### config.mk
export PLATFORM = asap7
export DESIGN_NAME = sys_ctrl_gen_flat
export DESIGN_NICKNAME = d
export VERILOG_FILES = /design/src/rtl/sys_ctrl_gen_if.sv /design/src/rtl/sys_ctrl_gen.sv /design/src/flat_wrapper.sv
export SDC_FILE = /design/constraint.sdc
export NUM_CORES = 1
export LEC_CHECK = 0
export ABC_AREA = 1
export BUFFER_PORTS_ARGS = -buffer_cell BUFx2_ASAP7_75t_R
export CAP_MARGIN = 10
export CORE_ASPECT_RATIO = 1.2
export CORE_UTILIZATION = 38
export CORNER = TC
export CTS_CLUSTER_SIZE = 16
export DETAILED_ROUTE_END_ITERATION = 10
export HOLD_SLACK_MARGIN = 2.0
export SYNTH_ARGS = -nofsm -noshare
export SYNTH_HDL_FRONTEND = slang
export SYNTH_SLANG_ARGS = --single-unit
### constraint.sdc
# times in ps, capacitances in fF
create_clock -name clk -period 363 [get_ports clk]
set_clock_uncertainty 5 [all_clocks]
set_input_delay 72.6 -clock clk [delete_from_list [all_inputs] [get_ports clk]]
set_output_delay 72.6 -clock clk [all_outputs]
set_load 0.5 [all_outputs]
### src/rtl/sys_ctrl_gen_if.sv
// sys_ctrl_gen_if: frame input, register-file, ALU and TX FIFO signals of the
// system controller.
//   master : frame source plus the register file / ALU / FIFO responders
//   slave  : controller side (sys_ctrl_gen)
interface sys_ctrl_gen_if #(
  parameter int unsigned WIDTH = 8,
  parameter int unsigned DEPTH = 16
) ();
  localparam int unsigned AW = $clog2(DEPTH);

  logic               data_valid;
  logic [WIDTH-1:0]   p_data;
  logic               FIFO_FULL;
  logic [2*WIDTH-1:0] ALU_OUT;
  logic               OUT_Valid;
  logic [WIDTH-1:0]   Rd_D;
  logic               Rd_D_Vld;
  logic               WrEn;
  logic               RdEn;
  logic [AW-1:0]      Addr;
  logic [WIDTH-1:0]   Wr_D;
  logic [3:0]         FUN;
  logic               EN;
  logic               Gate_EN;
  logic [WIDTH-1:0]   WR_DATA;
  logic               WR_INC;
  logic               busy;
  logic               err;
  logic [1:0]         err_code;

  modport master (
    output data_valid, p_data, FIFO_FULL, ALU_OUT, OUT_Valid, Rd_D, Rd_D_Vld,
    input  WrEn, RdEn, Addr, Wr_D, FUN, EN, Gate_EN, WR_DATA, WR_INC,
           busy, err, err_code
  );

  modport slave (
    input  data_valid, p_data, FIFO_FULL, ALU_OUT, OUT_Valid, Rd_D, Rd_D_Vld,
    output WrEn, RdEn, Addr, Wr_D, FUN, EN, Gate_EN, WR_DATA, WR_INC,
           busy, err, err_code
  );
endinterface

### src/rtl/sys_ctrl_gen.sv
// sys_ctrl_gen: decodes command frames into register-file writes/reads, ALU
// operations and burst reads, pushing results into a TX FIFO.
//   clk, rst : clock, asynchronous active-high reset
//   bus      : sys_ctrl_gen_if slave (frames in, reg/ALU/FIFO strobes out)
// All outputs are registered; strobes are single-cycle pulses.
module sys_ctrl_gen #(
  parameter int unsigned WIDTH     = 8,
  parameter int unsigned DEPTH     = 16,
  parameter int unsigned MAX_BURST = 4,
  parameter int unsigned TIMEOUT   = 255
) (
  input  logic           clk,
  input  logic           rst,
  sys_ctrl_gen_if.slave  bus
);
  localparam int unsigned AW = $clog2(DEPTH);
  localparam int unsigned TW = $clog2(TIMEOUT + 1);

  typedef enum logic [3:0] {
    IDLE, WR_ADDR, WR_DATA, RD_ADDR, BST_ADDR, BST_CNT, OP_A, OP_B,
    ALU_FUN, ALU_WAIT, RD_REQ, RD_WAIT, TX_RD, TX_LO, TX_HI
  } state_t;

  state_t           state_q, state_d;
  logic [AW-1:0]    lat_addr_q, lat_addr_d;
  logic [WIDTH-1:0] cnt_q, cnt_d;
  logic [TW-1:0]    tmo_q, tmo_d;
  logic [WIDTH-1:0] data_q, data_d;
  logic [WIDTH-1:0] hi_q, hi_d;
  logic             wr_en_q, wr_en_d, rd_en_q, rd_en_d;
  logic [AW-1:0]    addr_q, addr_d;
  logic [WIDTH-1:0] wr_d_q, wr_d_d;
  logic [3:0]       fun_q, fun_d;
  logic             en_q, en_d, gate_en_q, gate_en_d;
  logic [WIDTH-1:0] wr_data_q, wr_data_d;
  logic             wr_inc_q, wr_inc_d, busy_q, busy_d, err_q, err_d;
  logic [1:0]       err_code_q, err_code_d;

  logic             arg_st_c;
  logic             addr_ok_c;
  logic             cnt_bad_c;
  logic [AW-1:0]    p_addr_c;
  logic [AW-1:0]    next_addr_c;

  // Frame qualifiers shared by several states
  always_comb begin
    arg_st_c    = state_q inside {WR_ADDR, WR_DATA, RD_ADDR, BST_ADDR, BST_CNT,
                                  OP_A, OP_B, ALU_FUN};
    addr_ok_c   = 32'(bus.p_data) < DEPTH;
    cnt_bad_c   = (bus.p_data == '0) || (32'(bus.p_data) > MAX_BURST);
    p_addr_c    = AW'(bus.p_data);
    next_addr_c = (lat_addr_q == AW'(DEPTH - 1)) ? '0 : lat_addr_q + AW'(1);
  end

  // Next-state and registered-output logic
  always_comb begin
    state_d    = state_q;
    lat_addr_d = lat_addr_q;
    cnt_d      = cnt_q;
    tmo_d      = '0;
    data_d     = data_q;
    hi_d       = hi_q;
    wr_en_d    = 1'b0;
    rd_en_d    = 1'b0;
    addr_d     = addr_q;
    wr_d_d     = wr_d_q;
    fun_d      = fun_q;
    wr_data_d  = wr_data_q;
    wr_inc_d   = 1'b0;
    err_d      = 1'b0;
    err_code_d = 2'b00;

    // Idle time between argument frames; a frame always clears it
    if (arg_st_c && !bus.data_valid) begin
      if (tmo_q == TW'(TIMEOUT)) begin
        err_d      = 1'b1;
        err_code_d = 2'b11;
        state_d    = IDLE;
      end else begin
        tmo_d = tmo_q + TW'(1);
      end
    end

    case (state_q)
      IDLE: if (bus.data_valid) begin
        case (bus.p_data)
          WIDTH'(8'hAA): state_d = WR_ADDR;
          WIDTH'(8'hBB): state_d = RD_ADDR;
          WIDTH'(8'hCC): state_d = OP_A;
          WIDTH'(8'hDD): state_d = ALU_FUN;
          WIDTH'(8'hEE): state_d = BST_ADDR;
          default: begin
            err_d      = 1'b1;
            err_code_d = 2'b01;
          end
        endcase
      end
      WR_ADDR, RD_ADDR, BST_ADDR: if (bus.data_valid) begin
        if (!addr_ok_c) begin
          err_d      = 1'b1;
          err_code_d = 2'b10;
          state_d    = IDLE;
        end else begin
          lat_addr_d = p_addr_c;
          if (state_q == WR_ADDR) begin
            state_d = WR_DATA;
          end else if (state_q == BST_ADDR) begin
            state_d = BST_CNT;
          end else begin
            cnt_d   = WIDTH'(1);
            rd_en_d = 1'b1;
            addr_d  = p_addr_c;
            state_d = RD_REQ;
          end
        end
      end
      WR_DATA: if (bus.data_valid) begin
        wr_en_d = 1'b1;
        addr_d  = lat_addr_q;
        wr_d_d  = bus.p_data;
        state_d = IDLE;
      end
      BST_CNT: if (bus.data_valid) begin
        if (cnt_bad_c) begin
          err_d      = 1'b1;
          err_code_d = 2'b10;
          state_d    = IDLE;
        end else begin
          cnt_d   = bus.p_data;
          rd_en_d = 1'b1;
          addr_d  = lat_addr_q;
          state_d = RD_REQ;
        end
      end
      // Operands land in registers 0 and 1 ahead of the ALU function
      OP_A, OP_B: if (bus.data_valid) begin
        wr_en_d = 1'b1;
        addr_d  = (state_q == OP_A) ? '0 : AW'(1);
        wr_d_d  = bus.p_data;
        state_d = (state_q == OP_A) ? OP_B : ALU_FUN;
      end
      ALU_FUN: if (bus.data_valid) begin
        fun_d   = bus.p_data[3:0];
        state_d = ALU_WAIT;
      end
      ALU_WAIT: if (bus.OUT_Valid) begin
        data_d  = bus.ALU_OUT[WIDTH-1:0];
        hi_d    = bus.ALU_OUT[2*WIDTH-1:WIDTH];
        state_d = TX_LO;
      end
      RD_REQ: state_d = RD_WAIT;
      RD_WAIT: if (bus.Rd_D_Vld) begin
        data_d  = bus.Rd_D;
        state_d = TX_RD;
      end
      // WR_DATA only changes together with a push, so it is stable while full
      TX_RD: if (!bus.FIFO_FULL) begin
        wr_inc_d  = 1'b1;
        wr_data_d = data_q;
        if (cnt_q > WIDTH'(1)) begin
          cnt_d      = cnt_q - WIDTH'(1);
          lat_addr_d = next_addr_c;
          rd_en_d    = 1'b1;
          addr_d     = next_addr_c;
          state_d    = RD_REQ;
        end else begin
          state_d = IDLE;
        end
      end
      TX_LO: if (!bus.FIFO_FULL) begin
        wr_inc_d  = 1'b1;
        wr_data_d = data_q;
        state_d   = TX_HI;
      end
      TX_HI: if (!bus.FIFO_FULL) begin
        wr_inc_d  = 1'b1;
        wr_data_d = hi_q;
        state_d   = IDLE;
      end
      default: state_d = IDLE;
    endcase

    // Frames arriving while the controller is not expecting one are dropped
    if (!arg_st_c && (state_q != IDLE) && bus.data_valid) begin
      err_d      = 1'b1;
      err_code_d = 2'b00;
    end
  end

  always_comb begin
    en_d      = state_d inside {ALU_WAIT, TX_LO, TX_HI};
    gate_en_d = en_d;
    busy_d    = state_d != IDLE;
  end

  always_ff @(posedge clk or posedge rst) begin
    if (rst) begin
      state_q    <= IDLE;
      lat_addr_q <= '0;
      cnt_q      <= '0;
      tmo_q      <= '0;
      data_q     <= '0;
      hi_q       <= '0;
      wr_en_q    <= 1'b0;
      rd_en_q    <= 1'b0;
      addr_q     <= '0;
      wr_d_q     <= '0;
      fun_q      <= '0;
      en_q       <= 1'b0;
      gate_en_q  <= 1'b0;
      wr_data_q  <= '0;
      wr_inc_q   <= 1'b0;
      busy_q     <= 1'b0;
      err_q      <= 1'b0;
      err_code_q <= 2'b00;
    end else begin
      state_q    <= state_d;
      lat_addr_q <= lat_addr_d;
      cnt_q      <= cnt_d;
      tmo_q      <= tmo_d;
      data_q     <= data_d;
      hi_q       <= hi_d;
      wr_en_q    <= wr_en_d;
      rd_en_q    <= rd_en_d;
      addr_q     <= addr_d;
      wr_d_q     <= wr_d_d;
      fun_q      <= fun_d;
      en_q       <= en_d;
      gate_en_q  <= gate_en_d;
      wr_data_q  <= wr_data_d;
      wr_inc_q   <= wr_inc_d;
      busy_q     <= busy_d;
      err_q      <= err_d;
      err_code_q <= err_code_d;
    end
  end

  assign bus.WrEn     = wr_en_q;
  assign bus.RdEn     = rd_en_q;
  assign bus.Addr     = addr_q;
  assign bus.Wr_D     = wr_d_q;
  assign bus.FUN      = fun_q;
  assign bus.EN       = en_q;
  assign bus.Gate_EN  = gate_en_q;
  assign bus.WR_DATA  = wr_data_q;
  assign bus.WR_INC   = wr_inc_q;
  assign bus.busy     = busy_q;
  assign bus.err      = err_q;
  assign bus.err_code = err_code_q;
endmodule
### src/flat_wrapper.sv
// flat-port wrapper written by rule: the top's interface ports become plain ports
module sys_ctrl_gen_flat 
#(
  parameter int unsigned WIDTH     = 8,
  parameter int unsigned DEPTH     = 16,
  parameter int unsigned MAX_BURST = 4,
  parameter int unsigned TIMEOUT   = 255
)
  (clk, rst, bus_data_valid, bus_p_data, bus_FIFO_FULL, bus_ALU_OUT, bus_OUT_Valid, bus_Rd_D, bus_Rd_D_Vld, bus_WrEn, bus_RdEn, bus_Addr, bus_Wr_D, bus_FUN, bus_EN, bus_Gate_EN, bus_WR_DATA, bus_WR_INC, bus_busy, bus_err, bus_err_code);
  sys_ctrl_gen_if #(.WIDTH(WIDTH), .DEPTH(DEPTH)) bus_i ();
  input  logic clk;
  input  logic rst;
  input wire logic [$bits(bus_i.data_valid)-1:0] bus_data_valid;
  input wire logic [$bits(bus_i.p_data)-1:0] bus_p_data;
  input wire logic [$bits(bus_i.FIFO_FULL)-1:0] bus_FIFO_FULL;
  input wire logic [$bits(bus_i.ALU_OUT)-1:0] bus_ALU_OUT;
  input wire logic [$bits(bus_i.OUT_Valid)-1:0] bus_OUT_Valid;
  input wire logic [$bits(bus_i.Rd_D)-1:0] bus_Rd_D;
  input wire logic [$bits(bus_i.Rd_D_Vld)-1:0] bus_Rd_D_Vld;
  output wire logic [$bits(bus_i.WrEn)-1:0] bus_WrEn;
  output wire logic [$bits(bus_i.RdEn)-1:0] bus_RdEn;
  output wire logic [$bits(bus_i.Addr)-1:0] bus_Addr;
  output wire logic [$bits(bus_i.Wr_D)-1:0] bus_Wr_D;
  output wire logic [$bits(bus_i.FUN)-1:0] bus_FUN;
  output wire logic [$bits(bus_i.EN)-1:0] bus_EN;
  output wire logic [$bits(bus_i.Gate_EN)-1:0] bus_Gate_EN;
  output wire logic [$bits(bus_i.WR_DATA)-1:0] bus_WR_DATA;
  output wire logic [$bits(bus_i.WR_INC)-1:0] bus_WR_INC;
  output wire logic [$bits(bus_i.busy)-1:0] bus_busy;
  output wire logic [$bits(bus_i.err)-1:0] bus_err;
  output wire logic [$bits(bus_i.err_code)-1:0] bus_err_code;
  assign bus_i.data_valid = bus_data_valid;
  assign bus_i.p_data = bus_p_data;
  assign bus_i.FIFO_FULL = bus_FIFO_FULL;
  assign bus_i.ALU_OUT = bus_ALU_OUT;
  assign bus_i.OUT_Valid = bus_OUT_Valid;
  assign bus_i.Rd_D = bus_Rd_D;
  assign bus_i.Rd_D_Vld = bus_Rd_D_Vld;
  assign bus_WrEn = bus_i.WrEn;
  assign bus_RdEn = bus_i.RdEn;
  assign bus_Addr = bus_i.Addr;
  assign bus_Wr_D = bus_i.Wr_D;
  assign bus_FUN = bus_i.FUN;
  assign bus_EN = bus_i.EN;
  assign bus_Gate_EN = bus_i.Gate_EN;
  assign bus_WR_DATA = bus_i.WR_DATA;
  assign bus_WR_INC = bus_i.WR_INC;
  assign bus_busy = bus_i.busy;
  assign bus_err = bus_i.err;
  assign bus_err_code = bus_i.err_code;
  sys_ctrl_gen #(.WIDTH(WIDTH), .DEPTH(DEPTH), .MAX_BURST(MAX_BURST), .TIMEOUT(TIMEOUT)) u_core (.clk(clk), .rst(rst), .bus(bus_i));
endmodule
# After elaboration in Yosys (flattened, before gate mapping)
# Index checks and enable logic that the tools add are counted.
[word_totals]
reg_bits = 72
in_bits = 38
wordCells = 179
[op_classes]
addsub = 3
magnitude_cmp = 3
eq_ne = 38
n_mux = 87
n_reduce_logical = 31
[op_table]
columns = ["op", "count"]
rows = [
  ["4-bit 2-to-1 mux", 32],
  ["8-bit 2-to-1 mux", 14],
  ["8-bit == test, second input constant", 6],
  ["4-bit one-hot mux with 12 select lines", 1],
  ["4-bit == test, second input constant", 11],
  ["4-bit one-hot mux with 5 select lines", 2],
  ["8-bit one-hot mux with 2 select lines", 2],
  ["2-bit != test, second input constant", 12],
  ["8-bit one-hot mux with 3 select lines", 1],
  ["1-bit 2-to-1 mux", 22],
  ["2-bit 2-to-1 mux", 9],
  ["4-bit by 3-bit == test with 1-bit output, second input constant", 4],
  ["11-bit AND reduction", 1],
  ["9-bit AND reduction", 1],
  ["3-bit OR reduction", 3],
  ["8-bit by 1-bit adder with 8-bit output, second input constant", 1],
  ["4-bit by 2-bit == test with 1-bit output, second input constant", 2],
  ["8-bit by 1-bit > comparator with 1-bit output, second input constant", 1],
  ["8-bit by 3-bit > comparator with 1-bit output, second input constant", 1],
  ["8-bit zero test", 1],
  ["8-bit by 5-bit less-than comparator with 1-bit output, second input constant", 1],
  ["4-bit one-hot mux with 2 select lines", 1],
  ["4-bit nonzero test", 2],
  ["8-bit nonzero test", 1],
  ["other kinds (18)", 30],
]

# Logic depth before layout (Yosys ltp)
# Gate-level depths: netlist (run 1).
[logic_depth]
depth_word = 9
mapped_depth = 13
ltp_nobuf = 12

# Worst setup path before layout (run 1)
# OpenSTA, ideal clock, no wires.
[synth_path]
kind = "reg-to-reg"
from = "reg u_core.state_q[2]"
to = "reg u_core.addr_q[0], in the netlist u_core.bus.Addr[0]"
setup_ps = 25.3
arrival_ps = 314.8
required_time_ps = 332.7
slack_ps = 17.9
stages_incl_launch_ff = 10
n_path_buf = 0
path_cell_list = "DFFASRHQNx1 -> INVx2 -> NAND2x2 -> INVx1 -> NAND2x1 -> AND4x1 -> NAND2x1 -> AND3x1 -> AND2x2 -> AOI21x1"
[synth_between]
elab_chain_len = 4
word_cells_on_any_way = 25
[synth_lines]
columns = ["item", "line_no", "text"]
rows = [
  ["start, declared", "sys_ctrl_gen.sv:24", "state_t state_q, state_d;"],
  ["start signal, assigned", "sys_ctrl_gen.sv:217", "state_q <= state_d;"],
  ["4-bit by 3-bit == test with 1-bit output (tied with other cells)", "sys_ctrl_gen.sv:84, sys_ctrl_gen.sv:107", ""],
  ["3-bit OR reduction (tied with other cells)", "sys_ctrl_gen.sv:84", "case (state_q)"],
  ["5-bit nonzero test (no line) (tied with other cells)", "-", ""],
  ["11-bit AND reduction (no line) or 4-bit one-hot mux with 5 select lines (tied branches)", "-", ""],
  ["end signal, assigned", "sys_ctrl_gen.sv:225", "addr_q <= addr_d;"],
  ["end, declared", "sys_ctrl_gen.sv:31", "logic [AW-1:0] addr_q, addr_d;"],
]
# Parallel ways exist; a longest one is shown, timed or not. The select of a mux whose other input is x is not followed.
# A chain may end at the register's enable or synchronous reset.

# Final worst setup path (run 1)
[layout_path]
from = "reg u_core.state_q[0]"
to = "reg u_core.cnt_q[0]"
[layout_between]
elab_chain_len = 4
word_cells_on_any_way = 17
[layout_lines]
columns = ["item", "line_no", "text"]
rows = [
  ["4-bit by 3-bit == test with 1-bit output (tied with other cells)", "sys_ctrl_gen.sv:84, sys_ctrl_gen.sv:107", ""],
  ["3-bit OR reduction", "sys_ctrl_gen.sv:84", ""],
  ["2-bit by 1-bit != test with 1-bit output (no line) (tied with other cells)", "-", ""],
  ["9-bit AND reduction (no line)", "-", ""],
  ["end signal, assigned", "sys_ctrl_gen.sv:219", "cnt_q <= cnt_d;"],
  ["end, declared", "sys_ctrl_gen.sv:26", "logic [WIDTH-1:0] cnt_q, cnt_d;"],
]
# Parallel ways exist; a longest one is shown, timed or not.

==> impl_metrics.prom, run 1 <==
# TYPE chip_impl_metric gauge
chip_impl_info{name="hold_path_end",value="u_core.hi_q[0]"} 1
chip_impl_metric{name="worst_setup_hold_path_clk_slew",unit="ps"} 28
chip_impl_metric{name="insertion_delay",unit="ps"} 66
chip_impl_metric{name="switching_share",unit="%"} 42.1
chip_impl_metric{name="cts_inserted_buffers",unit=""} 9
chip_impl_metric{name="synth_area_per_cell",unit="um^2"} 0.128
chip_impl_info{name="holdCritStartpoint",value="bus_ALU_OUT[8]"} 1
chip_impl_info{name="synthMostInstantiatedCell",value="NOR2x1"} 1
chip_impl_info{name="cell_chain_of_the_critical_path",value="INVx4 -> NAND2x1 -> NOR2x1 -> INVx1 -> AND2x4 -> NOR2x1 -> OR3x1 -> NOR2x2 -> NOR2x1 -> AO21x2"} 1
chip_impl_metric{name="synthesis.area",unit="um^2"} 70.5
chip_impl_metric{name="clock_path_buffers",unit=""} 2
chip_impl_metric{name="remaining_drc_errors",unit=""} 0
chip_impl_metric{name="max_cap_viol_count",unit=""} 0
chip_impl_metric{name="dpl.hpwl",unit="um"} 1180
chip_impl_metric{name="syn_inst",unit=""} 552
chip_impl_info{name="status",value="completed"} 1
chip_impl_info{name="synth_ff_type",value="DFFASRHQNx1"} 1
chip_impl_info{name="rsz0062_at_grt",value="no"} 1
chip_impl_metric{name="pin_count_of_the_biggest_net_entering_global_routing",unit=""} 34
chip_impl_metric{name="groute.usage.overall",unit="%"} 7.53
chip_impl_metric{name="port_buffers",unit=""} 70
chip_impl_metric{name="setup-violations-final",unit=""} 0
chip_impl_info{name="r2r-start",value="u_core.state_q[0]"} 1
chip_impl_metric{name="tns",unit="ps"} 0
chip_impl_info{name="crit_path_top_delay_cell",value="DFFASRHQNx1"} 1
chip_impl_metric{name="die-area",unit="um^2"} 244
chip_impl_metric{name="final_period_minus_worst_setup_slack",unit="ps"} 350
chip_impl_metric{name="post-synth-top-area-fraction",unit="%"} 38.7
chip_impl_info{name="hp-class",value="in2reg"} 1
chip_impl_metric{name="drt-wirelength-per-cell",unit="um"} 1.77
chip_impl_metric{name="viasPerCell",unit=""} 6.19
chip_impl_metric{name="antenna_cells",unit=""} 0
chip_impl_metric{name="number_of_hold_slack_violations_in_the_final_timing_report",unit=""} 0
chip_impl_metric{name="critical_path.max_fanout",unit=""} 8
chip_impl_metric{name="worst_ep_required_time",unit="ps"} 418
chip_impl_info{name="crit_startpoint",value="u_core.state_q[0]"} 1
chip_impl_metric{name="proportion_of_power_drawn_by_combinational_gates",unit="%"} 55.5
chip_impl_metric{name="starting_utilization_of_the_core_area",unit="%"} 39.1
chip_impl_metric{name="fin_total_pwr",unit="W"} 0.00125
chip_impl_metric{name="min_delay_path_depth",unit=""} 2
chip_impl_metric{name="final_max_slew_viol_count",unit=""} 0
chip_impl_metric{name="timing.critical_path.slowest_cell_delay",unit="ps"} 85
chip_impl_metric{name="power.share.sequential",unit="%"} 32.5
chip_impl_metric{name="r2r_setup_slack",unit="ps"} 13
chip_impl_metric{name="finalWeightedCongestion",unit=""} 0.582
chip_impl_metric{name="critical_path_at",unit="ps"} 405
chip_impl_metric{name="io_pins",unit=""} 71
chip_impl_metric{name="power.net_switching",unit="W"} 0.000527
chip_impl_metric{name="die_height",unit="um"} 16.9
chip_impl_info{name="reg2reg_to",value="u_core.cnt_q[0]"} 1
chip_impl_metric{name="die_width",unit="um"} 14.4
chip_impl_metric{name="max_freq",unit="GHz"} 2.86
chip_impl_metric{name="vias_in_the_first_global_route",unit=""} 4976
chip_impl_metric{name="dp_worst_setup_slack",unit="ps"} 7.95
chip_impl_metric{name="p_leak",unit="nW"} 60.2
chip_impl_metric{name="final.setup.worst_slack",unit="ps"} 13.0
chip_impl_info{name="top_cells_by_area_in_the_synthesized_netlist",value="DFFASRHQNx1 (39%), NOR2x1 (10%), AO21x1 (8.7%)"} 1
chip_impl_metric{name="synth.lib_cells_used.distinct",unit=""} 35
chip_impl_metric{name="worst_slew_margin",unit="%"} 47.9
chip_impl_info{name="tritoncts",value="built"} 1
chip_impl_metric{name="filler_cell_count",unit=""} 1008
chip_impl_metric{name="cts.sinks",unit=""} 72
chip_impl_metric{name="area_delta_synth_final",unit="%"} 20.0
chip_impl_metric{name="dr.first_iter.drc_count",unit=""} 104
chip_impl_metric{name="postSynth.asyncResetShare",unit="%"} 100
chip_impl_metric{name="grt_overflow",unit=""} 0
chip_impl_metric{name="h_tree_depth",unit=""} 3
chip_impl_metric{name="placementRows",unit=""} 54
chip_impl_metric{name="maximum_ir_drop_on_the_vdd_rail",unit="mV"} 2.97
chip_impl_info{name="worstSetupPathType",value="reg2reg"} 1
chip_impl_info{name="synth.cells.most_frequent",value="NOR2x1 (84), INVx1 (80), DFFASRHQNx1 (72)"} 1
chip_impl_info{name="end_kind",value="register"} 1
chip_impl_info{name="timing.critical_path.mode_cell",value="NOR2x1"} 1
chip_impl_metric{name="detail-route-antenna-nets",unit=""} 0
chip_impl_metric{name="via_count",unit=""} 5129
chip_impl_metric{name="drt-total-wl",unit="um"} 1470
chip_impl_info{name="critical-path-top-delay-family",value="simple AND/OR/NAND/NOR gates"} 1
chip_impl_metric{name="share_of_the_yosys_chip_area_belonging_to_registers",unit="%"} 38.7
chip_impl_metric{name="intPower",unit="W"} 0.000724
chip_impl_metric{name="power_frac_clock",unit="%"} 12.1
chip_impl_metric{name="final_min_period_over_clock_period",unit="%"} 96.4
chip_impl_metric{name="critPathBufInv",unit=""} 2
chip_impl_info{name="clock-root-buffer",value="BUFx4"} 1
chip_impl_metric{name="detail_route.first_pass.iterations",unit=""} 4
chip_impl_metric{name="synth-seq-cells",unit=""} 72
chip_impl_metric{name="yosysWarningCount",unit=""} 1
chip_impl_metric{name="r2r_cell_count",unit=""} 10
chip_impl_metric{name="final_layout_size_suffix_gt1_share",unit="%"} 26.8
chip_impl_info{name="crit_path_start_kind",value="register"} 1
chip_impl_info{name="yosysTopAreaCell",value="DFFASRHQNx1"} 1
chip_impl_metric{name="floorplan.core_area",unit="um^2"} 180
chip_impl_metric{name="design.final.nets",unit=""} 753
chip_impl_metric{name="global_route_wire_length_before_repair",unit="um"} 2370
chip_impl_metric{name="power_per_cell_area",unit="mW/mm^2"} 14800
chip_impl_metric{name="worstMarginPinSlew",unit="ps"} 167
[metrics by stage]
stage | cell area [um^2] | hold WS [ps] | instances | util [%]
2_1_floorplan | 73.6 | 48.2 | 623 | -
3_3_place_gp | 82.2 | 50.4 | 807 | 45.6
3_5_place_dp | 82.2 | 51.5 | 807 | 45.6
4_1_cts | 84.0 | 15.2 | 823 | 46.6
5_1_grt | 84.6 | 11.0 | 828 | 46.9
6_report | 84.6 | 16.2 | 828 | 46.9
[what timing repair did]
action / in CTS / in global routing
hold buffers: 0 / 0
endpoints found under the setup margin: 0 / 17
gates resized for setup: 0 / 1
setup buffers: 0 / 4
[worst register-to-register path: stages, from the launching register on]
cell and delay, ps:
DFFASRHQNx1 85, INVx4 21, NAND2x1 27, NOR2x1 24, INVx1 26, AND2x4 24, NOR2x1 11, OR3x1 44
NOR2x2 33, NOR2x1 17, AO21x2 28
[area by class of cell]
cell class / instances / area [um^2] / area share [%]
repair buffers: 100 / 7.84 / 9.27
tie cells: 72 / 3.15 / 3.72
flip-flops and latches: 72 / 27.3 / 32.3
clock inverters: 7 / 0.875 / 1.03
inverters: 92 / 4.24 / 5.02
multi-input cells: 368 / 37.1 / 43.9
well taps: 108 / 3.15 / 3.72
clock buffers: 9 / 0.919 / 1.09
[layout by cell type (no fill, tap or decap), types with 4 or more instances in the layout]
cell type,n
OR3x1,14
NOR2x1,84
INVx1,79
NAND3x1,9
AND2x2,15
OAI21x1,21
NOR2x2,6
OA21x2,24
INVx2,12
AO21x1,70
AND3x1,20
NAND2x1,42
XOR2x2,4
AOI21x1,22
NAND2x2,8
BUFx3,28
BUFx2,70
BUFx4,9
DFFASRHQNx1,72
TIEHIx1,72
AO32x1,7
NOR3x1,5
[registers in the layout (all words and copies together) (netlist names), 2 cells and up]
register,cells
u_core.bus.WR_DATA,8
u_core.bus.Wr_D,8
u_core.cnt_q,8
u_core.data_q,8
u_core.hi_q,8
u_core.tmo_q,8
u_core.bus.Addr,4
u_core.bus.FUN,4
u_core.lat_addr_q,4
u_core.state_q,4
u_core.bus.err_code,2
[kinds of logic after synthesis]
logic type | after synthesis | synth area share (%)
AND/OR/NAND/NOR | 206 | 28.2
AO/OA/AOI/OAI | 154 | 22.6
buffers and inverters | 112 | 8.81
flip-flops | 72 | 38.7
XOR/XNOR | 7 | 1.59
other | 1 | 0.0620
[worst max path at each step]
stage	endpoint	slack [ps]	cells past startpoint
4_1_cts	u_core.cnt_q[0]	3	9
2_1_floorplan	u_core.bus.Addr[0]	18	9
6_report	u_core.cnt_q[0]	13	10
3_3_place_gp	u_core.cnt_q[6]	8	11
3_5_place_dp	u_core.cnt_q[6]	8	9
5_1_grt	u_core.bus.busy	0.3	11
[routing by layer]
layer | wire [um] | GRT usage, % | part of all wire (%)
M2 | 542 | 15.9 | 37
M3 | 742 | 15.8 | 51
M4 | 123 | 2.32 | 8.4
M5 | 58 | 2.73 | 4.0
M6 | 0 | 0 | 0
M7 | 0 | 0 | 0
[power by group through the flow]
stage	logic, W	registers, W	clock network (W)
floorplan	0.000557	0.000407	0
global placement	0.000667	0.000416	0
detailed placement	0.000674	0.000417	0
CTS	0.000676	0.000410	0.000154
global route	0.000733	0.000412	0.000162
finish	0.000694	0.000406	0.000151
Note: power is estimated with default switching activity, not from simulation.
==> run 2: changes to the inputs <==
==> constraint.sdc (replaced) <==
# times in ps, capacitances in fF
create_clock -name clk -period 350 [get_ports clk]
set_clock_uncertainty 5 [all_clocks]
set_input_delay 70 -clock clk [delete_from_list [all_inputs] [get_ports clk]]
set_output_delay 70 -clock clk [all_outputs]
set_load 0.5 [all_outputs]
==> run 2 against run 1 <==
Sequential share of layout area barely moved. Register-to-register slack barely moved. Largest cell class unchanged. Cell area barely moved. Count of clock-buffer cells in the layout rose by 1.
==> impl_metrics.prom, run 2 (same netlist as run 1, synthesis figures left out) <==
# TYPE chip_impl_metric gauge
chip_impl_metric{name="starting_utilization_of_the_core_area",unit="%"} 39.1
chip_impl_metric{name="vias_in_the_first_global_route",unit=""} 4958
chip_impl_metric{name="drt-wirelength-per-cell",unit="um"} 1.76
chip_impl_metric{name="m2_usage",unit="%"} 16.0
chip_impl_metric{name="p_leak",unit="nW"} 61.0
chip_impl_metric{name="non_filler_instance_count_after_layout",unit=""} 830
chip_impl_metric{name="viasPerCell",unit=""} 6.16
chip_impl_metric{name="placementRows",unit=""} 54
chip_impl_metric{name="tns",unit="ps"} 0
chip_impl_metric{name="groute.usage.overall",unit="%"} 7.59
chip_impl_metric{name="fin_area",unit="um^2"} 84.6
chip_impl_info{name="rsz0062_at_grt",value="yes"} 1
chip_impl_metric{name="dr.first_iter.drc_count",unit=""} 126
chip_impl_metric{name="place.detailed.instances",unit=""} 813
chip_impl_metric{name="die_width",unit="um"} 14.4
chip_impl_metric{name="die-area",unit="um^2"} 244
chip_impl_info{name="end_kind",value="register"} 1
chip_impl_metric{name="grt_overflow",unit=""} 0
chip_impl_metric{name="global_route.usage.m4",unit="%"} 2.27
chip_impl_info{name="crit_path_start_kind",value="register"} 1
chip_impl_metric{name="worst_slew_margin",unit="%"} 58.4
chip_impl_metric{name="drt-total-wl",unit="um"} 1460
chip_impl_metric{name="cts.hold.buffers_added",unit=""} 0
chip_impl_metric{name="insertion_delay",unit="ps"} 64
chip_impl_metric{name="timing.critical_path.slowest_cell_delay",unit="ps"} 63
chip_impl_info{name="clock-root-buffer",value="BUFx4"} 1
chip_impl_metric{name="dp_worst_setup_slack",unit="ps"} -0.467
chip_impl_info{name="mostFrequentLayoutCells",value="NOR2x1 (83), INVx1 (79), DFFASRHQNx1 (72), TIEHIx1 (72), BUFx2 (71)"} 1
chip_impl_metric{name="worst_ep_required_time",unit="ps"} 391
chip_impl_metric{name="io_pins",unit=""} 71
chip_impl_metric{name="final_layout_size_suffix_gt1_share",unit="%"} 27.1
chip_impl_metric{name="floorplan.core_area",unit="um^2"} 180
chip_impl_metric{name="number_of_hold_slack_violations_in_the_final_timing_report",unit=""} 0
chip_impl_metric{name="antenna_cells",unit=""} 0
chip_impl_metric{name="max_freq",unit="GHz"} 2.97
chip_impl_metric{name="worst_setup_hold_path_clk_slew",unit="ps"} 26
chip_impl_metric{name="final_min_period_over_clock_period",unit="%"} 96.4
chip_impl_info{name="crit_path_top_delay_cell",value="DFFASRHQNx1"} 1
chip_impl_metric{name="final_max_slew_viol_count",unit=""} 0
chip_impl_metric{name="final_period_minus_worst_setup_slack",unit="ps"} 337
chip_impl_info{name="cell_chain_of_the_critical_path",value="BUFx6f -> NAND2x2 -> NOR2x2 -> AO21x1 -> AO21x1 -> OR3x1 -> NOR2x2 -> NAND2x1 -> NAND2x1"} 1
chip_impl_metric{name="detail-route-antenna-nets",unit=""} 0
chip_impl_metric{name="area_delta_synth_final",unit="%"} 19.9
chip_impl_info{name="hp-class",value="in2reg"} 1
chip_impl_info{name="global_route.peak_usage_layer",value="M3"} 1
chip_impl_metric{name="globalRoutem3Util",unit="%"} 16.1
chip_impl_metric{name="die_height",unit="um"} 16.9
chip_impl_metric{name="cts.sinks",unit=""} 72
chip_impl_metric{name="h_tree_depth",unit=""} 3
chip_impl_metric{name="finalWeightedCongestion",unit=""} 0.587
chip_impl_metric{name="critical_path_at",unit="ps"} 378
chip_impl_metric{name="dpl.hpwl",unit="um"} 1180
chip_impl_info{name="tritoncts",value="built"} 1
chip_impl_metric{name="port_buffers",unit=""} 70
chip_impl_metric{name="maximum_ir_drop_on_the_vdd_rail",unit="mV"} 3.19
chip_impl_metric{name="share_of_the_core_filled_with_cells",unit="%"} 46.9
chip_impl_metric{name="detail_route.first_pass.iterations",unit=""} 4
chip_impl_metric{name="max_cap_viol_count",unit=""} 0
chip_impl_metric{name="cts_inserted_buffers",unit=""} 9
chip_impl_metric{name="worstMarginPinSlew",unit="ps"} 133
chip_impl_metric{name="pin_count_of_the_biggest_net_entering_global_routing",unit=""} 73
chip_impl_metric{name="design.final.nets",unit=""} 756
chip_impl_metric{name="global_route_wire_length_before_repair",unit="um"} 2390
chip_impl_metric{name="final.setup.worst_slack",unit="ps"} 12.7
chip_impl_metric{name="remaining_drc_errors",unit=""} 0
chip_impl_info{name="most_frequent_standard_cell_in_the_layout_excluding_fill_and_tap_cells",value="NOR2x1"} 1
chip_impl_metric{name="via_count",unit=""} 5115
chip_impl_info{name="status",value="completed"} 1
chip_impl_metric{name="post_dp_cell_area",unit="um^2"} 82.9
chip_impl_metric{name="clock_path_buffers",unit=""} 2
chip_impl_info{name="worstSetupPathType",value="reg2reg"} 1
chip_impl_metric{name="critical_path.max_fanout",unit=""} 16
chip_impl_metric{name="power_per_cell_area",unit="mW/mm^2"} 15000
chip_impl_metric{name="setup-violations-final",unit=""} 0
run 2: path summary, 6_finish.rpt:
| check | slack [ps] | cells past startpoint | end | startpoint |
|---|---|---|---|---|
| max | 13 | 9 | u_core.cnt_q[6] | u_core.state_q[1] |
| min | 16 | 2 | u_core.hi_q[4] | bus_ALU_OUT[12] |
| max reg2reg | 13 | 9 | u_core.cnt_q[6] | u_core.state_q[1] |
| min reg2reg | 52 | 1 | u_core.cnt_q[7] | u_core.cnt_q[7] |
| max in group asynchronous | 266 | 3 | u_core.cnt_q[6] | rst |
| min in group asynchronous | 28 | 3 | u_core.tmo_q[2] | rst |
run 2: metrics by stage:
stage / hold slack [ps] / power (W)
after global routing: 13.1 / 0.00133
after global placement: 50.9 / 0.00112
after detailed placement: 51.9 / 0.00113
final: 15.8 / 0.00127
after floorplan: 48.2 / 0.000999
after CTS: 14.9 / 0.00128
run 2: critical path, delay by kind of cell, from the launching register on:
family,cells,cell delay (ps)
AO/OA/AOI/OAI,2,57
buffers and inverters,1,26
flip-flops,1,63
AND/OR/NAND/NOR,6,161
run 2: routing by layer:
layer	vias up	wire length [um]	part of all wire (%)
M5	0	58	4.0
M3	202	756	52
M2	2831	538	37
M6	0	0	0
M4	45	105	7.2
M7	-	0	0
M1	2037	-	-
run 2: what timing repair did:
item	4_1_cts	5_1_grt
gates resized for setup	0	1
endpoints found under the hold margin	0	0
setup buffers	1	1
pin swaps	0	4
setup endpoints to repair	1	6
run 2: layout make-up:
cell class	instances	area, um^2
well taps	108	3.15
multi-input cells	367	37.0
repair buffers	104	8.31
inverters	92	4.24
tie cells	72	3.15
fillers	992	95.7
flip-flops and latches	72	27.3
clock inverters	5	0.408
clock buffers	10	0.991
run 2: report_power, final:
part	internal, W	switching (W)	leakage, nW
Clock	0.0000556	0.0000894	1.60
Sequential	0.000360	0.0000592	11.9
Combinational	0.000325	0.000384	47.5
==> run 3: changes to the inputs <==
--- a/config.mk
+++ b/config.mk
@@ -7,13 +7,13 @@
 export LEC_CHECK = 0
 export ABC_AREA = 1
 export BUFFER_PORTS_ARGS = -buffer_cell BUFx2_ASAP7_75t_R
-export CAP_MARGIN = 10
 export CORE_ASPECT_RATIO = 1.2
 export CORE_UTILIZATION = 38
 export CORNER = TC
 export CTS_CLUSTER_SIZE = 16
 export DETAILED_ROUTE_END_ITERATION = 10
 export HOLD_SLACK_MARGIN = 2.0
+export SETUP_SLACK_MARGIN = 50.0
 export SYNTH_ARGS = -nofsm -noshare
 export SYNTH_HDL_FRONTEND = slang
 export SYNTH_SLANG_ARGS = --single-unit
==> run 3 against run 2 <==
Core utilization up 2.3 points. Combinational power rose by 15%. Sequential power barely moved. Via count is 5.2% higher. Count of clock-buffer cells in the layout shrank 1.
==> impl_metrics.prom, run 3 (same netlist as run 1, synthesis figures left out) <==
# TYPE chip_impl_metric gauge
chip_impl_info{name="status",value="completed"} 1
chip_impl_metric{name="non_filler_instance_count_after_layout",unit=""} 863
chip_impl_metric{name="worst_ep_required_time",unit="ps"} 392
chip_impl_metric{name="drt-wirelength-per-cell",unit="um"} 1.79
chip_impl_metric{name="min_delay_path_depth",unit=""} 2
chip_impl_metric{name="io_pins",unit=""} 71
chip_impl_metric{name="placementRows",unit=""} 54
chip_impl_metric{name="floorplan.core_area",unit="um^2"} 180
chip_impl_metric{name="r2r_setup_slack",unit="ps"} 27
chip_impl_metric{name="grt_overflow",unit=""} 0
chip_impl_metric{name="r2r_cell_count",unit=""} 12
chip_impl_info{name="end_kind",value="register"} 1
chip_impl_metric{name="detail_route.first_pass.iterations",unit=""} 4
chip_impl_metric{name="filler_cell_count",unit=""} 998
chip_impl_metric{name="final_min_period_over_clock_period",unit="%"} 92.2
chip_impl_info{name="holdCritStartpoint",value="bus_ALU_OUT[13]"} 1
chip_impl_metric{name="cts_inserted_buffers",unit=""} 9
chip_impl_metric{name="critical_path_at",unit="ps"} 365
chip_impl_metric{name="setup-violations-final",unit=""} 0
chip_impl_metric{name="power_per_cell_area",unit="mW/mm^2"} 15700
chip_impl_metric{name="remaining_drc_errors",unit=""} 0
chip_impl_metric{name="port_buffers",unit=""} 70
chip_impl_metric{name="h_tree_depth",unit=""} 3
chip_impl_metric{name="drt-total-wl",unit="um"} 1540
chip_impl_metric{name="die_height",unit="um"} 16.9
chip_impl_metric{name="place.detailed.instances",unit=""} 815
chip_impl_info{name="hp-class",value="in2reg"} 1
chip_impl_metric{name="final_max_slew_viol_count",unit=""} 0
chip_impl_metric{name="p_leak",unit="nW"} 68.3
chip_impl_metric{name="die-area",unit="um^2"} 244
chip_impl_info{name="rsz0062_at_grt",value="yes"} 1
chip_impl_metric{name="final_layout_size_suffix_gt1_share",unit="%"} 32.2
chip_impl_metric{name="cts.sinks",unit=""} 72
chip_impl_metric{name="fin_area",unit="um^2"} 88.7
chip_impl_metric{name="viasPerCell",unit=""} 6.24
chip_impl_info{name="crit_path_start_kind",value="register"} 1
chip_impl_info{name="reg2reg_to",value="u_core.bus.busy"} 1
chip_impl_metric{name="detail-route-antenna-nets",unit=""} 0
chip_impl_metric{name="design.final.nets",unit=""} 788
chip_impl_metric{name="dpl.hpwl",unit="um"} 1190
chip_impl_metric{name="worst_slew_margin",unit="%"} 59.5
chip_impl_metric{name="clock_path_buffers",unit=""} 2
chip_impl_metric{name="starting_utilization_of_the_core_area",unit="%"} 39.1
chip_impl_metric{name="vias_in_the_first_global_route",unit=""} 5256
chip_impl_metric{name="post_dp_cell_area",unit="um^2"} 83.3
chip_impl_info{name="worstSetupPathType",value="reg2reg"} 1
chip_impl_metric{name="antenna_cells",unit=""} 0
chip_impl_metric{name="global_route_wire_length_before_repair",unit="um"} 2520
chip_impl_metric{name="pin_count_of_the_biggest_net_entering_global_routing",unit=""} 73
chip_impl_metric{name="maximum_ir_drop_on_the_vdd_rail",unit="mV"} 3.30
chip_impl_metric{name="groute.usage.overall",unit="%"} 8.07
chip_impl_info{name="tritoncts",value="built"} 1
chip_impl_info{name="hold_path_end",value="u_core.hi_q[5]"} 1
chip_impl_metric{name="finalWeightedCongestion",unit=""} 0.586
chip_impl_metric{name="number_of_hold_slack_violations_in_the_final_timing_report",unit=""} 0
chip_impl_metric{name="via_count",unit=""} 5382
chip_impl_metric{name="tns",unit="ps"} 0
chip_impl_info{name="most_frequent_standard_cell_in_the_layout_excluding_fill_and_tap_cells",value="NOR2x1"} 1
chip_impl_metric{name="die_width",unit="um"} 14.4
chip_impl_metric{name="area_delta_synth_final",unit="%"} 25.8
chip_impl_info{name="mostFrequentLayoutCells",value="NOR2x1 (80), INVx1 (76), DFFASRHQNx1 (72), TIEHIx1 (72), BUFx2 (70)"} 1
chip_impl_metric{name="max_cap_viol_count",unit=""} 0
chip_impl_info{name="clock-root-buffer",value="BUFx4"} 1
chip_impl_metric{name="final_period_minus_worst_setup_slack",unit="ps"} 323
chip_impl_metric{name="insertion_delay",unit="ps"} 66
chip_impl_info{name="r2r-start",value="u_core.state_q[0]"} 1
chip_impl_metric{name="worst_setup_hold_path_clk_slew",unit="ps"} 27
chip_impl_metric{name="dr.first_iter.drc_count",unit=""} 61
chip_impl_metric{name="critical_path.max_fanout",unit=""} 4
chip_impl_metric{name="max_freq",unit="GHz"} 3.10
chip_impl_metric{name="worstMarginPinSlew",unit="ps"} 130
[run 3: cell types whose count changed in the layout (fill, tap and decap cells not counted), moves of 3 or more]
cell and delta:
NOR2x2 +4, NOR2x1 -3, BUFx3 +24, BUFx6f +5, INVx1 -3
[run 3: cell type report]
class / count / area (um^2) / share of cell area, %
Clock buffer: 9 / 0.919 / 1.04
Clock inverter: 7 / 0.875 / 0.986
Inverter: 92 / 4.32 / 4.87
Multi-Input combinational cell: 368 / 37.6 / 42.4
Sequential cell: 72 / 27.3 / 30.8
Tap cell: 108 / 3.15 / 3.55
Tie cell: 72 / 3.15 / 3.55
Timing Repair Buffer: 135 / 11.4 / 12.8
[run 3: what timing repair did]
item | 4_1_cts | 5_1_grt
gates cloned | 1 | 0
hold buffers | 0 | 0
pin swaps | 21 | 8
setup buffers | 27 | 4
setup endpoints to repair | 48 | 28
resized for setup | 16 | 4
hold endpoints to repair | 0 | 0
[run 3: power by group]
part	internal [W]	total, W	switching, W
clock	0.0000577	0.000157	0.0000997
sequential	0.000360	0.000420	0.0000598
combinational	0.000397	0.000815	0.000418
[run 3: per-stage QoR]
| step | hold WS (ps) | utilization (%) | setup slack (ps) | power (W) |
|---|---|---|---|---|
| global route | 9.75 | 49.2 | 16.7 | 0.00145 |
| CTS | 13.1 | 48.9 | 31.5 | 0.00139 |
| global placement | 52.0 | 46.2 | 6.12 | 0.00114 |
| floorplan | 48.2 | - | 7.72 | 0.00101 |
| finish | 15.4 | 49.2 | 27.2 | 0.00139 |
| detailed placement | 51.0 | 46.2 | 1.71 | 0.00115 |
[run 3: worst max path at each step]
stage                                  from  cells after the start              end
final                     u_core.state_q[0]                     12  u_core.bus.busy
after global routing      u_core.state_q[0]                     12  u_core.bus.busy
after CTS                 u_core.state_q[0]                     12  u_core.bus.busy
after detailed placement  u_core.state_q[2]                     11  u_core.bus.busy
after global placement    u_core.state_q[0]                     11  u_core.bus.busy
after floorplan           u_core.state_q[2]                     12  u_core.cnt_q[0]
[run 3: worst max-delay path, stage by stage (launching register included)]
cell and delay, ps:
DFFASRHQNx1 63, BUFx6f 25, NAND2x2 24, OAI21x1 18, INVx2 16, NOR2x2 16
AOI21x1 28, AOI21x1 20, NOR2x1 20, NOR2x1 21, NAND2x2 19, NOR2x1 14
NAND2x1 15
[run 3: metal layers]
metal | track usage [%] | part of all wire (%) | wire (um)
M6 | 0 | 0 | 0
M2 | 16.7 | 36 | 562
M5 | 3.12 | 4.6 | 71
M4 | 1.99 | 6.5 | 100
M7 | 0 | 0 | 0
M3 | 17.4 | 52 | 808
